===== src/rtl/keypad_scanner.sv =====
// 4x4 keypad scanner: active-low column strobes, debounced row sense, valid/read key register.
// Optional KEY_REPEAT_EN adds auto-repeat while a key is held.
module keypad_scanner #(
  parameter int SCAN_DIV     = 50000,
  parameter int DEBOUNCE_CNT = 4,
  parameter int REPEAT_TICKS = 200
) (
  input  logic       clk,
  input  logic       reset,
  input  logic [3:0] row,
  input  logic       key_rd,
  output logic [3:0] col,
  output logic [3:0] key_code,
  output logic       key_valid,
  output logic       key_down,
  output logic       overrun
);

  localparam int DW = $clog2(SCAN_DIV);
  localparam logic [DW-1:0] DIV_MAX = DW'(SCAN_DIV - 1);
  localparam int CW = $clog2(DEBOUNCE_CNT + 1);
  localparam logic [CW-1:0] DB_LAST = CW'(DEBOUNCE_CNT - 1);

  if (SCAN_DIV < 4 || DEBOUNCE_CNT < 2 || REPEAT_TICKS < 1) begin : g_param_chk
    $error("keypad_scanner: parameter out of range");
  end

  typedef enum logic [1:0] {
    SCAN,
    DEBOUNCE,
    HELD
  } state_t;

  state_t state, state_d;

  logic [3:0]    r1, rs;
  logic [DW-1:0] div;
  logic          tick;
  logic [3:0]    col_d, col_rot;
  logic [3:0]    cand, cand_d;
  logic [CW-1:0] stab, stab_d;
  logic [CW-1:0] rel, rel_d;
  logic          accept;
  logic          one_low;
  logic [1:0]    row_idx, col_idx;
  logic          rd;

`ifdef KEY_REPEAT_EN
  localparam int RW = $clog2(REPEAT_TICKS + 1);
  localparam logic [RW-1:0] RP_LAST = RW'(REPEAT_TICKS - 1);
  logic [RW-1:0] rep, rep_d;
`endif

  assign tick    = (div == DIV_MAX);
  assign col_rot = {col[2:0], col[3]};
  assign rd      = key_rd & key_valid;
  assign key_down = (state == HELD);

  // Two or more rows low (ghosting) decodes as no key.
  always_comb begin
    one_low = 1'b1;
    row_idx = 2'd0;
    case (rs)
      4'b1110: row_idx = 2'd0;
      4'b1101: row_idx = 2'd1;
      4'b1011: row_idx = 2'd2;
      4'b0111: row_idx = 2'd3;
      default: one_low = 1'b0;
    endcase
  end

  always_comb begin
    col_idx = 2'd0;
    case (col)
      4'b1101: col_idx = 2'd1;
      4'b1011: col_idx = 2'd2;
      4'b0111: col_idx = 2'd3;
      default: col_idx = 2'd0;
    endcase
  end

  always_comb begin
    state_d = state;
    col_d   = col;
    cand_d  = cand;
    stab_d  = stab;
    rel_d   = rel;
    accept  = 1'b0;
`ifdef KEY_REPEAT_EN
    rep_d   = rep;
`endif
    if (tick) begin
      unique case (state)
        SCAN: begin
          if (one_low) begin
            cand_d  = {row_idx, col_idx};
            stab_d  = CW'(1);
            state_d = DEBOUNCE;
          end else begin
            col_d = col_rot;
          end
        end
        DEBOUNCE: begin
          if (one_low && row_idx == cand[3:2]) begin
            if (stab == DB_LAST) begin
              accept  = 1'b1;
              stab_d  = '0;
              rel_d   = '0;
              state_d = HELD;
`ifdef KEY_REPEAT_EN
              rep_d   = '0;
`endif
            end else begin
              stab_d = stab + CW'(1);
            end
          end else begin
            stab_d  = '0;
            col_d   = col_rot;
            state_d = SCAN;
          end
        end
        HELD: begin
          if (rs == 4'hF) begin
            if (rel == DB_LAST) begin
              rel_d   = '0;
              col_d   = col_rot;
              state_d = SCAN;
`ifdef KEY_REPEAT_EN
              rep_d   = '0;
`endif
            end else begin
              rel_d = rel + CW'(1);
            end
          end else begin
            rel_d = '0;
`ifdef KEY_REPEAT_EN
            if (rep == RP_LAST) begin
              accept = 1'b1;
              rep_d  = '0;
            end else begin
              rep_d = rep + RW'(1);
            end
`endif
          end
        end
        default: state_d = SCAN;
      endcase
    end
  end

  always_ff @(posedge clk or negedge reset) begin
    if (!reset) begin
      r1        <= 4'hF;
      rs        <= 4'hF;
      div       <= '0;
      state     <= SCAN;
      col       <= 4'b1110;
      cand      <= '0;
      stab      <= '0;
      rel       <= '0;
      key_code  <= '0;
      key_valid <= 1'b0;
      overrun   <= 1'b0;
`ifdef KEY_REPEAT_EN
      rep       <= '0;
`endif
    end else begin
      r1    <= row;
      rs    <= r1;
      div   <= tick ? '0 : div + DW'(1);
      state <= state_d;
      col   <= col_d;
      cand  <= cand_d;
      stab  <= stab_d;
      rel   <= rel_d;
`ifdef KEY_REPEAT_EN
      rep   <= rep_d;
`endif
      // A same-cycle read acknowledges the old key, so no overrun.
      if (accept) begin
        key_code  <= cand;
        key_valid <= 1'b1;
        overrun   <= key_rd ? 1'b0 : (overrun | key_valid);
      end else if (rd) begin
        key_valid <= 1'b0;
        overrun   <= 1'b0;
      end
    end
  end

endmodule


===== config.mk =====
export PLATFORM = ihp-sg13g2
export DESIGN_NAME = keypad_scanner
export DESIGN_NICKNAME = d
export VERILOG_FILES = /design/src/rtl/keypad_scanner.sv
export SDC_FILE = /design/constraint.sdc
export NUM_CORES = 1
export LEC_CHECK = 0
export BUFFER_PORTS_ARGS = -buffer_cell sg13g2_buf_2
export CAP_MARGIN = 5
export CORE_MARGIN = 20
export CORE_UTILIZATION = 25
export DETAILED_ROUTE_END_ITERATION = 6
export GPL_ROUTABILITY_DRIVEN = 0
export GPL_TIMING_DRIVEN = 0
export PLACE_DENSITY = 0.43
export SLEW_MARGIN = 20
export SYNTH_ARGS = -nofsm -noshare
export SYNTH_HDL_FRONTEND = slang
export SYNTH_SLANG_ARGS = --single-unit

===== constraint.sdc =====
create_clock -name clk -period 1.9 [get_ports clk]
set_clock_uncertainty 0.05 [all_clocks]
set_input_delay 0.285 -clock clk [delete_from_list [all_inputs] [get_ports clk]]
set_output_delay 0.285 -clock clk [all_outputs]
set_load 0.02 [all_outputs]

==> impl_results.md, run 1 <==
* Period utilisation layout at 0.867
* Final Critical Period at 1650 ps
* Worst Hold Class: primary input to register
* Die area at 27,200 um^2
* Crit path largest cell delay at 290 ps
* Final Hold Viols at 0
* Status: finished, final reports clean
* Reg2Reg Depth at 8
* Top cells by count, synth: dfrbpq_1, inv_1, nand2_1, nor2_1, o21ai_1
* Crit Path Class: register to register
* Slew margin rel. at 0.855
* Setup TNS at 0 ps
* Synth Warn # at 1
* FMAX at just over 600 MHz
* Clock latency on the worst-skew pair at 230 ps
* P per Cell Area at 400 nW/um^2
* CTS tree: done
* Initial DRC count at 61
* LEAKAGE at 688 nW
* Post_cts resized at 0
* R2R Path End: div[15]
* DRC Markers at 0
* Setup violators final at 0
* Worst Path Required at 1970 ps
* Maxcap violations at 0
* Top cells by area, synth: dfrbpq_1, xnor2_1, nand2_1, mux2_1, o21ai_1
* GRT Total Usage at 0.0315
* Pin count of the biggest net entering global routing at 9
* Port-buffer cells at 17
* GR Overflow Total at 0
* Starting Density at 0.259
* Final Core Density at 0.285
* WP data arrival at 1720 ps
* Top cell by count, worst path: nand4_1
* H-Tree Depth at 3
* Placement Cell Area at between 4000 and 5000 um^2
* Top cell type's share of synthesized area at 0.577
* Num CTS Buffers at 9
* Fin area at 4310 um^2
* Vias in the first global route at 1,535
* Pins over their fanout limit at 0
* Primary FF master, synth: dfrbpq_1
* RSZ-0062 raised after global routing: false
* Io pins at 18
* Clk sinks at 46
* Fill cells at a little over 1,000
* FF-to-FF setup slack at 250 ps
* Tap cells at 0
* Dpl hpwl at 4.38 mm
* Peak VDD IR at 2360 uV
* Num rows at 32
* Die height at 165 um
* Critical path capture point: div[15]
* Clock root buffer: buf_4
* Worst Setup Start Kind: register
* Clock transition at the registers of the reported paths at 40 ps
* Largest area contributor in the netlist: dfrbpq_1
* Post-synthesis cell count at 207
* Post-synthesis sequential area ratio at 0.577
* Slowest CP cell: nand4_1
* Routed wire length at 5.97 mm
* Crit end category: register
* Final net count at ~250
* Hold-fix buffers, CTS at 0
* Layout area overhead at 10.2%
* Layout cell share with drive strength beyond 1 at 0.154
* Global-route wire length before repair at 9.38 mm
* First-pass DRT Iterations at 5
* Vias at 1,499
* CTS Buffer Depth at 2
* Crit Reg-Reg Startpoint: div[0]
* Most frequent cell after synthesis: dfrbpq_1
* Worst Max-Slew Pin Slew at approximately 360 ps
* CP Max Fanout at 8
* Core Area at roughly 15,000 um^2
* Die X at 165 um
* Routed vias/inst at 6.07
* Avg WL per Cell at 24.2 um
* Synthesized area at ~3900 um^2
* CP startpoint: div[0]
* Critical-path cell list: and4_1 > buf_4 > buf_1 > nand4_1 > nor2_1 > nand4_1 > mux2_1 > inv_1
* Final slew viol count at 0
* # diodes at 0
* Routed Antenna Nets at 0
* Register bit total from synthesis at 46
* Synth cell types at 30
* Initial antenna violation count at 0
* Syn_nets at 214
* Syn Area/Cell at 18.9 um^2
sequential cells by signal (all words and copies together) (netlist names):
register,cells
div,16
rel,3
state,2
key_valid,1
stab,3
key_code,4
r1,4
rs,4
cand,4
col,4
overrun,1
cell families (layout without fill, tap and decap cells):
logic type                count (synthesis)  after routing  synth area share
DFF                                      46             46             0.577
xor gates and xnor gates                 16             16            0.0595
and+or+nand+nor                          84             84             0.203
buffers and inverters                    22             62            0.0339
AOI/OAI and AO/OA                        28             28            0.0729
muxes                                    11             11            0.0534
critical path: cells and delay by family, from the launching register on:
family	cells	cell delay (ps)
AND/OR/NAND/NOR	4	820
buffers and inverters	3	270
flip-flops	1	230
multiplexers	1	160
cell usage in the layout (no fill, tap or decap), types with 2 or more instances in the layout:
master / instances
dfrbpq_1: 46
inv_1: 21
buf_2: 17
nand2_1: 15
buf_1: 13
nor2_1: 13
o21ai_1: 12
buf_4: 10
nand2b_1: 10
xnor2_1: 10
nor3_1: 9
a21oi_1: 7
nor2b_1: 7
xor2_1: 6
nand3_1: 6
mux2_1: 6
a21o_1: 6
mux2_2: 5
nor4_1: 5
and2_1: 4
nand4_1: 3
nor4_2: 3
nand3b_1: 2
a22oi_1: 2
or2_1: 2
through the flow:
step | setup WS, ps | total power [W] | hold WS, ps | std cells
2_1_floorplan | 519 | 0.00133 | 134 | 207
3_3_place_gp | 195 | 0.00135 | 134 | 224
3_5_place_dp | 51.2 | 0.00135 | 134 | 235
4_1_cts | 49.9 | 0.00174 | 93.7 | 246
5_1_grt | 105 | 0.00177 | 76.9 | 247
6_report | 252 | 0.00172 | 105 | 247
worst min-delay path by stage:
| stage | end | slack, ps | startpoint | depth (start not counted) |
|---|---|---|---|---|
| floorplan | rs[0] | 130 | r1[0] | 0 |
| detailed placement | rs[3] | 130 | r1[3] | 0 |
| global route | r1[3] | 80 | row[3] | 2 |
| CTS | r1[2] | 90 | row[2] | 2 |
| finish | r1[1] | 110 | row[1] | 2 |
| global placement | rs[1] | 130 | r1[1] | 0 |
cell type report:
cell class,instances,area (um^2),area share
Sequential cell,46,2250,0.523
Multi-Input combinational cell,139,1520,0.353
Timing Repair Buffer,29,258,0.0598
Clock buffer,9,131,0.0303
Inverter,19,103,0.0240
Buffer,3,29.0,0.00674
Clock inverter,2,10.9,0.00253
where the power goes:
part	internal, W	switching [W]	total [W]
registers	0.00130	0.00000442	0.00130
logic	0.0000134	0.0000219	0.0000353
clock network	0.000177	0.000210	0.000388
per-layer routing:
| layer | global-route usage | up-vias | wire length [um] |
|---|---|---|---|
| Metal1 | - | 821 | - |
| Metal2 | 0.0733 | 668 | 3090 |
| Metal3 | 0.0545 | 10 | 2840 |
| Metal4 | 0 | 0 | 49 |
| Metal5 | 0 | - | 0 |
what timing repair did:
action                                  CTS  global route
endpoints found under the setup margin    0             5
hold endpoints to repair                  0             0
setup buffers                             0             1
No activity file was read; power rests on OpenSTA's default activity.
==> run 2, diff against run 1 <==
--- a/config.mk
+++ b/config.mk
@@ -8,11 +8,11 @@
 export BUFFER_PORTS_ARGS = -buffer_cell sg13g2_buf_2
 export CAP_MARGIN = 5
 export CORE_MARGIN = 20
-export CORE_UTILIZATION = 25
+export CORE_UTILIZATION = 45
 export DETAILED_ROUTE_END_ITERATION = 6
 export GPL_ROUTABILITY_DRIVEN = 0
 export GPL_TIMING_DRIVEN = 0
-export PLACE_DENSITY = 0.43
+export PLACE_DENSITY = 0.68
 export SLEW_MARGIN = 20
 export SYNTH_ARGS = -nofsm -noshare
 export SYNTH_HDL_FRONTEND = slang
==> run 2 against run 1 <==
Effect of this change:
- die area down 35%
- wire length down 8.6%
- highest routed layer unchanged
- design area down 0.55%
- largest power group unchanged
- power down 0.75%
- global-route usage up 1.6 points
==> impl_results.md, run 2 (synthesis gave the netlist of run 1 again) <==
* Status: finished, final reports clean
* Peak VDD IR at 2940 uV (+24%)
* Core Area at 8050 um^2 (-47%)
* Final Hold Viols at 0 (unchanged)
* Largest register FFs at 16 (unchanged)
* Pins over their fanout limit at 0 (unchanged)
* Placement Cell Area at 4140 um^2 (unchanged)
* Top reg by flops: div
* Initial DRC count at 44 (-28%)
* DRC Markers at 0 (unchanged)
* R2R Path End: key_code[2]
* Num rows at 23 (-28%)
* Setup WS post-layout at 169 ps (-83.3 ps)
* Post_cts resized at 0 (unchanged)
* DP Cell Count at 235 (unchanged)
* # diodes at 0 (unchanged)
* Setup violators final at 0 (unchanged)
* Final net count at 253 (-0.39%)
* Clk sinks at 46 (unchanged)
* Worst Path Required at 1960 ps (about the same)
* Layout Cells excl Fill at 246 (-0.40%)
* Worst Hold Launch: row[0]
* Reg2Reg Depth at 6 (-2)
* Worst Hold Class: primary input to register
* Starting Density at 0.485 (+0.226)
* Crit Path Class: register to register
* Number of setup buffers added after CTS at 0 (unchanged)
* Endpoint, Worst Hold: r1[0]
* Avg WL per Cell at 22.2 um (-8.2%)
* Layout area overhead at 9.61%
* Setup TNS at 0 ps (unchanged)
* Routed length on Metal3 at 2.58 mm (-9.0%)
* Clock latency on the worst-skew pair at 230 ps (about the same)
* Pin count of the biggest net entering global routing at 9 (unchanged)
* Period utilisation layout at 0.911 (+0.0439)
* Layout cell share with drive strength beyond 1 at 0.150 (-0.00344)
* Routed Antenna Nets at 0 (unchanged)
* Vias in the first global route at 1,605 (+4.6%)
* First-pass DRT Iterations at 4 (-1)
* Crit end category: register
* Port-buffer cells at 17 (unchanged)
* GRT Total Usage at 0.0475 (+0.0161)
* P per Cell Area at 400 nW/um^2 (-0.20%)
* Maxcap violations at 0 (unchanged)
* Hold-fix buffers, CTS at 0 (unchanged)
* Most frequent cells in the layout: dfrbpq_1, inv_1, buf_2
* FMAX at 578 MHz (-4.8%)
* Num CTS Buffers at 9 (unchanged)
* Worst Max-Slew Pin Slew at 405 ps (+41.7 ps)
* Final Critical Period at 1730 ps (+83.3 ps)
* Fin area at 4280 um^2 (-0.55%)
* Most common cell after layout, fill and taps aside: dfrbpq_1
* H-Tree Depth at 3 (unchanged)
* Crit Reg-Reg Startpoint: div[0]
* Die X at 133 um (-19%)
* Die area at 17,700 um^2 (-35%)
* WP data arrival at 1790 ps (+70 ps)
* CTS Buffer Depth at 2 (unchanged)
* Tap cells at 0 (unchanged)
* Clock root buffer: buf_4
* Vias at 1,480 (-1.3%)
* LEAKAGE at 256 nW (-63%)
* Slew margin rel. at 0.838 (-0.0166)
* Cell depth of the worst hold path at 2 (unchanged)
* RSZ-0062 raised after global routing: false
* Routed vias/inst at 6.02 (-0.87%)
* Die height at 133 um (-19%)
* Initial antenna violation count at 0 (unchanged)
* CP Max Fanout at 8 (unchanged)
* Metal4 WL post-DR at 76 um (+55%)
* CTS tree: done
* GR Overflow Total at 0 (unchanged)
* Final slew viol count at 0 (unchanged)
* Dpl ws at 154 ps (+103 ps)
* Routed wire length at 5.46 mm (-8.6%)
* Global-route wire length before repair at 9.25 mm (-1.4%)
* Clock transition at the registers of the reported paths at 40 ps (about the same)
* FF-to-FF setup slack at 170 ps (-80 ps)
* Wire length on Metal2 at 2.80 mm (-9.2%)
* Dpl hpwl at 4.06 mm (-7.2%)
* Io pins at 18 (unchanged)
* Worst Setup Start Kind: register
run 2: cell types whose count changed in the layout (fill, tap and decap cells not counted):
cell   previous run  this run
buf_8             1         0
run 2: per-layer routing:
| metal | share of wire | track usage | vias up |
|---|---|---|---|
| Metal5 | 0 | 0 | - |
| Metal4 | 0.014 | 0 | 0 |
| Metal3 | 0.47 | 0.0780 | 25 |
| Metal2 | 0.51 | 0.117 | 635 |
| Metal1 | - | - | 820 |
run 2: final cells by class:
type	count	area [um^2]
clock buffer	9	131
timing repair buffer	28	234
multi-input combinational	139	1520
fill	446	3770
buffer	3	29.0
clock inverter	2	10.9
inverter	19	103
sequential	46	2250
run 2: critical path: stages, from the launching register on:
cell	delay (ps)
dfrbpq_1	230
and4_1	180
buf_4	90
buf_1	140
nand3_1	250
nor4_2	420
mux2_2	260
run 2: worst max-delay path by stage:
stage | startpoint | to | slack [ps] | cells past startpoint
floorplan | div[7] | key_code[0] | 520 | 5
global placement | div[6] | key_code[2] | 270 | 5
detailed placement | div[0] | key_code[2] | 150 | 6
CTS | div[0] | key_code[2] | 140 | 6
global route | div[0] | overrun | 8 | 7
finish | div[0] | key_code[2] | 170 | 6
run 2: where the power goes:
part	switching [W]	internal (W)	total, W
Combinational	0.0000212	0.0000134	0.0000346
Clock	0.000198	0.000177	0.000375
Sequential	0.00000438	0.00130	0.00130
Total	0.000224	0.00149	0.00171
run 2: metrics by stage:
step | utilization | hold slack (ps) | total power [W]
CTS | 0.532 | 93.4 | 0.00173
floorplan | - | 134 | 0.00133
finish | 0.532 | 109 | 0.00171
detailed placement | 0.514 | 135 | 0.00135
global route | 0.532 | 80.1 | 0.00176
global placement | 0.504 | 134 | 0.00135
==> run 3, diff against run 2 <==
--- a/config.mk
+++ b/config.mk
@@ -5,14 +5,17 @@
 export SDC_FILE = /design/constraint.sdc
 export NUM_CORES = 1
 export LEC_CHECK = 0
+export ABC_CLOCK_PERIOD_IN_PS = 1900
 export BUFFER_PORTS_ARGS = -buffer_cell sg13g2_buf_2
 export CAP_MARGIN = 5
+export CELL_PAD_IN_SITES_DETAIL_PLACEMENT = 1
+export CELL_PAD_IN_SITES_GLOBAL_PLACEMENT = 1
 export CORE_MARGIN = 20
 export CORE_UTILIZATION = 45
 export DETAILED_ROUTE_END_ITERATION = 6
 export GPL_ROUTABILITY_DRIVEN = 0
 export GPL_TIMING_DRIVEN = 0
-export PLACE_DENSITY = 0.68
+export PLACE_DENSITY = 0.79
 export SLEW_MARGIN = 20
 export SYNTH_ARGS = -nofsm -noshare
 export SYNTH_HDL_FRONTEND = slang
==> run 3 against run 2 <==
Effect of this change:
- design area unchanged
- critical path type unchanged
- register-to-register slack worse by 20 ps
- first-iteration DRC count is 82% higher
- combinational power grew 2%
- highest routed layer unchanged
==> impl_results.md, run 3 (synthesis gave the netlist of run 1 again) <==
* Die height at 133 um (unchanged)
* Sequential cell area at 2250 um^2 (unchanged)
* # diodes at 0 (unchanged)
* Critical-path cell list: and4_1 > buf_4 > buf_1 > nand3_1 > nor4_2 > mux2_2
* Fill cells at 535 (+20%)
* Die X at 133 um (unchanged)
* Internal at 0.00149 W (about the same)
* Critical path capture point: key_code[0]
* Final Hold Viols at 0 (unchanged)
* LEAKAGE at 230 nW (-10%)
* Vias in the first global route at 1,645 (+2.5%)
* Tap cells at 0 (unchanged)
* R2R Path End: key_code[0]
* CTS Buffer Depth at 2 (unchanged)
* Final slew viol count at 0 (unchanged)
* WP data arrival at 1810 ps (+20 ps)
* Global-route wire length before repair at 10.1 mm (+9.0%)
* Routed Antenna Nets at 0 (unchanged)
* Layout area overhead at 9.61% (unchanged)
* Vias at 1,522 (+2.8%)
* Starting Density at 0.485 (unchanged)
* Io pins at 18 (unchanged)
* Hold-fix buffers, CTS at 0 (unchanged)
* Final net count at 253 (unchanged)
* Clock root buffer: buf_4
* Core Area at 8050 um^2 (unchanged)
* Routed vias/inst at 6.19 (+2.8%)
* CP Max Fanout at 8 (unchanged)
* RSZ-0062 raised after global routing: false
* Initial DRC count at 80 (+82%)
* Routed length on Metal3 at 2.66 mm (+3.1%)
* Clock power frac at 0.225 (+0.006)
* Crit Path Class: register to register
* Crit-path leading delay family: simple AND/OR/NAND/NOR gates
* Worst Max-Slew Pin Slew at 387 ps (-18.2 ps)
* CP startpoint: div[0]
* Largest register FFs at 16 (unchanged)
* Topmost layer with routed signal wires: Metal4
* Final Critical Period at 1750 ps (+19.3 ps)
* Post_cts resized at 0 (unchanged)
* Sequential power share at 0.755 (-0.005)
* Routed wire length at 6.02 mm (+10%)
* Number of setup buffers added after CTS at 0 (unchanged)
* Crit Reg-Reg Startpoint: div[0]
* Buf+Inv Stages, Crit Path at 2 (unchanged)
* H-Tree Depth at 3 (unchanged)
* Multi-input logic area at 1520 um^2 (unchanged)
* Comb power frac at 0.021 (about the same)
* Wire length on Metal2 at 3.34 mm (+19%)
* Num CTS Buffers at 9 (unchanged)
* CTS tree: done
* Top reg by flops: div
* Worst Setup Start Kind: register
* Switching Share at 0.137 (+0.00644)
* Period utilisation layout at 0.921 (+0.0102)
* Most frequent cells in the layout: dfrbpq_1, inv_1, buf_2
* Cell depth of the worst hold path at 2 (unchanged)
* FMAX at 571 MHz (-1.1%)
* Clk sinks at 46 (unchanged)
* First-pass DRT Iterations at 4 (unchanged)
* Clock latency on the worst-skew pair at 230 ps (about the same)
* Peak VDD IR at 8900 uV (+200%)
* Pins over their fanout limit at 0 (unchanged)
* Clock transition at the registers of the reported paths at 40 ps (about the same)
* Crit path largest cell delay at 410 ps (about the same)
* Initial antenna violation count at 0 (unchanged)
* Layout cell share with drive strength beyond 1 at 0.150 (unchanged)
* Slowest CP cell: nor4_2
* FF-to-FF setup slack at 150 ps (-20 ps)
* Maxcap violations at 0 (unchanged)
* Die area at 17,700 um^2 (unchanged)
* Most common cell after layout, fill and taps aside: dfrbpq_1
* Setup violators final at 0 (unchanged)
* Avg WL per Cell at 24.5 um (+10%)
* Metal4 WL post-DR at 13 um (-83%)
* DRC Markers at 0 (unchanged)
* Switching power at 0.000237 W (+5.7%)
* Hold Slack at 111 ps (+1.92 ps)
* Reg2Reg Depth at 6 (unchanged)
* Dpl hpwl at 4.63 mm (+14%)
* P per Cell Area at 402 nW/um^2 (+0.72%)
* GRT Total Usage at 0.0510 (+0.00345)
* Setup TNS at 0 ps (unchanged)
* GR Overflow Total at 0 (unchanged)
* Worst path depth at 6 (unchanged)
* Status: finished, final reports clean
* Worst Path Required at 1960 ps (about the same)
* Final Core Density at 0.532 (unchanged)
* Worst Hold Class: primary input to register
* Port-buffer cells at 17 (unchanged)
* Pin count of the biggest net entering global routing at 9 (unchanged)
* Slew margin rel. at 0.846 (+0.00726)
* Num rows at 23 (unchanged)
* Crit end category: register
-- run 3: layout make-up --
| class | instances | area share |
|---|---|---|
| inverters | 19 | 0.0242 |
| plain buffers | 3 | 0.00678 |
| clock inverters | 2 | 0.00254 |
| clock buffers | 9 | 0.0305 |
| repair buffers | 28 | 0.0547 |
| multi-input cells | 139 | 0.355 |
| flip-flops and latches | 46 | 0.526 |
-- run 3: power groups by stage --
stage	Clock, W	Combinational [W]	Sequential, W
after floorplan	0	0.0000132	0.00132
after global placement	0	0.0000308	0.00132
after detailed placement	0	0.0000363	0.00132
after CTS	0.000401	0.0000363	0.00130
after global routing	0.000431	0.0000397	0.00130
final	0.000387	0.0000354	0.00130
-- run 3: worst min-delay path by stage --
stage / start / end / slack (ps)
after floorplan: r1[0] / rs[0] / 130
after global placement: r1[3] / rs[3] / 130
after detailed placement: r1[0] / rs[0] / 140
after CTS: row[0] / r1[0] / 100
after global routing: row[3] / r1[3] / 90
final: row[0] / r1[0] / 110
-- run 3: routing by layer --
metal,track usage,vias to the layer above
Metal1,-,813
Metal2,0.129,707
Metal3,0.0812,2
Metal4,0,0
Metal5,0,-
-- run 3: stage by stage --
step | cells | setup slack (ps) | area (um^2) | power [W]
finish | 246 | 150 | 4280 | 0.00172
global route | 246 | 46.4 | 4280 | 0.00177
CTS | 246 | 128 | 4280 | 0.00174
detailed placement | 235 | 145 | 4140 | 0.00135
global placement | 224 | 280 | 4060 | 0.00135
floorplan | 207 | 519 | 3910 | 0.00133
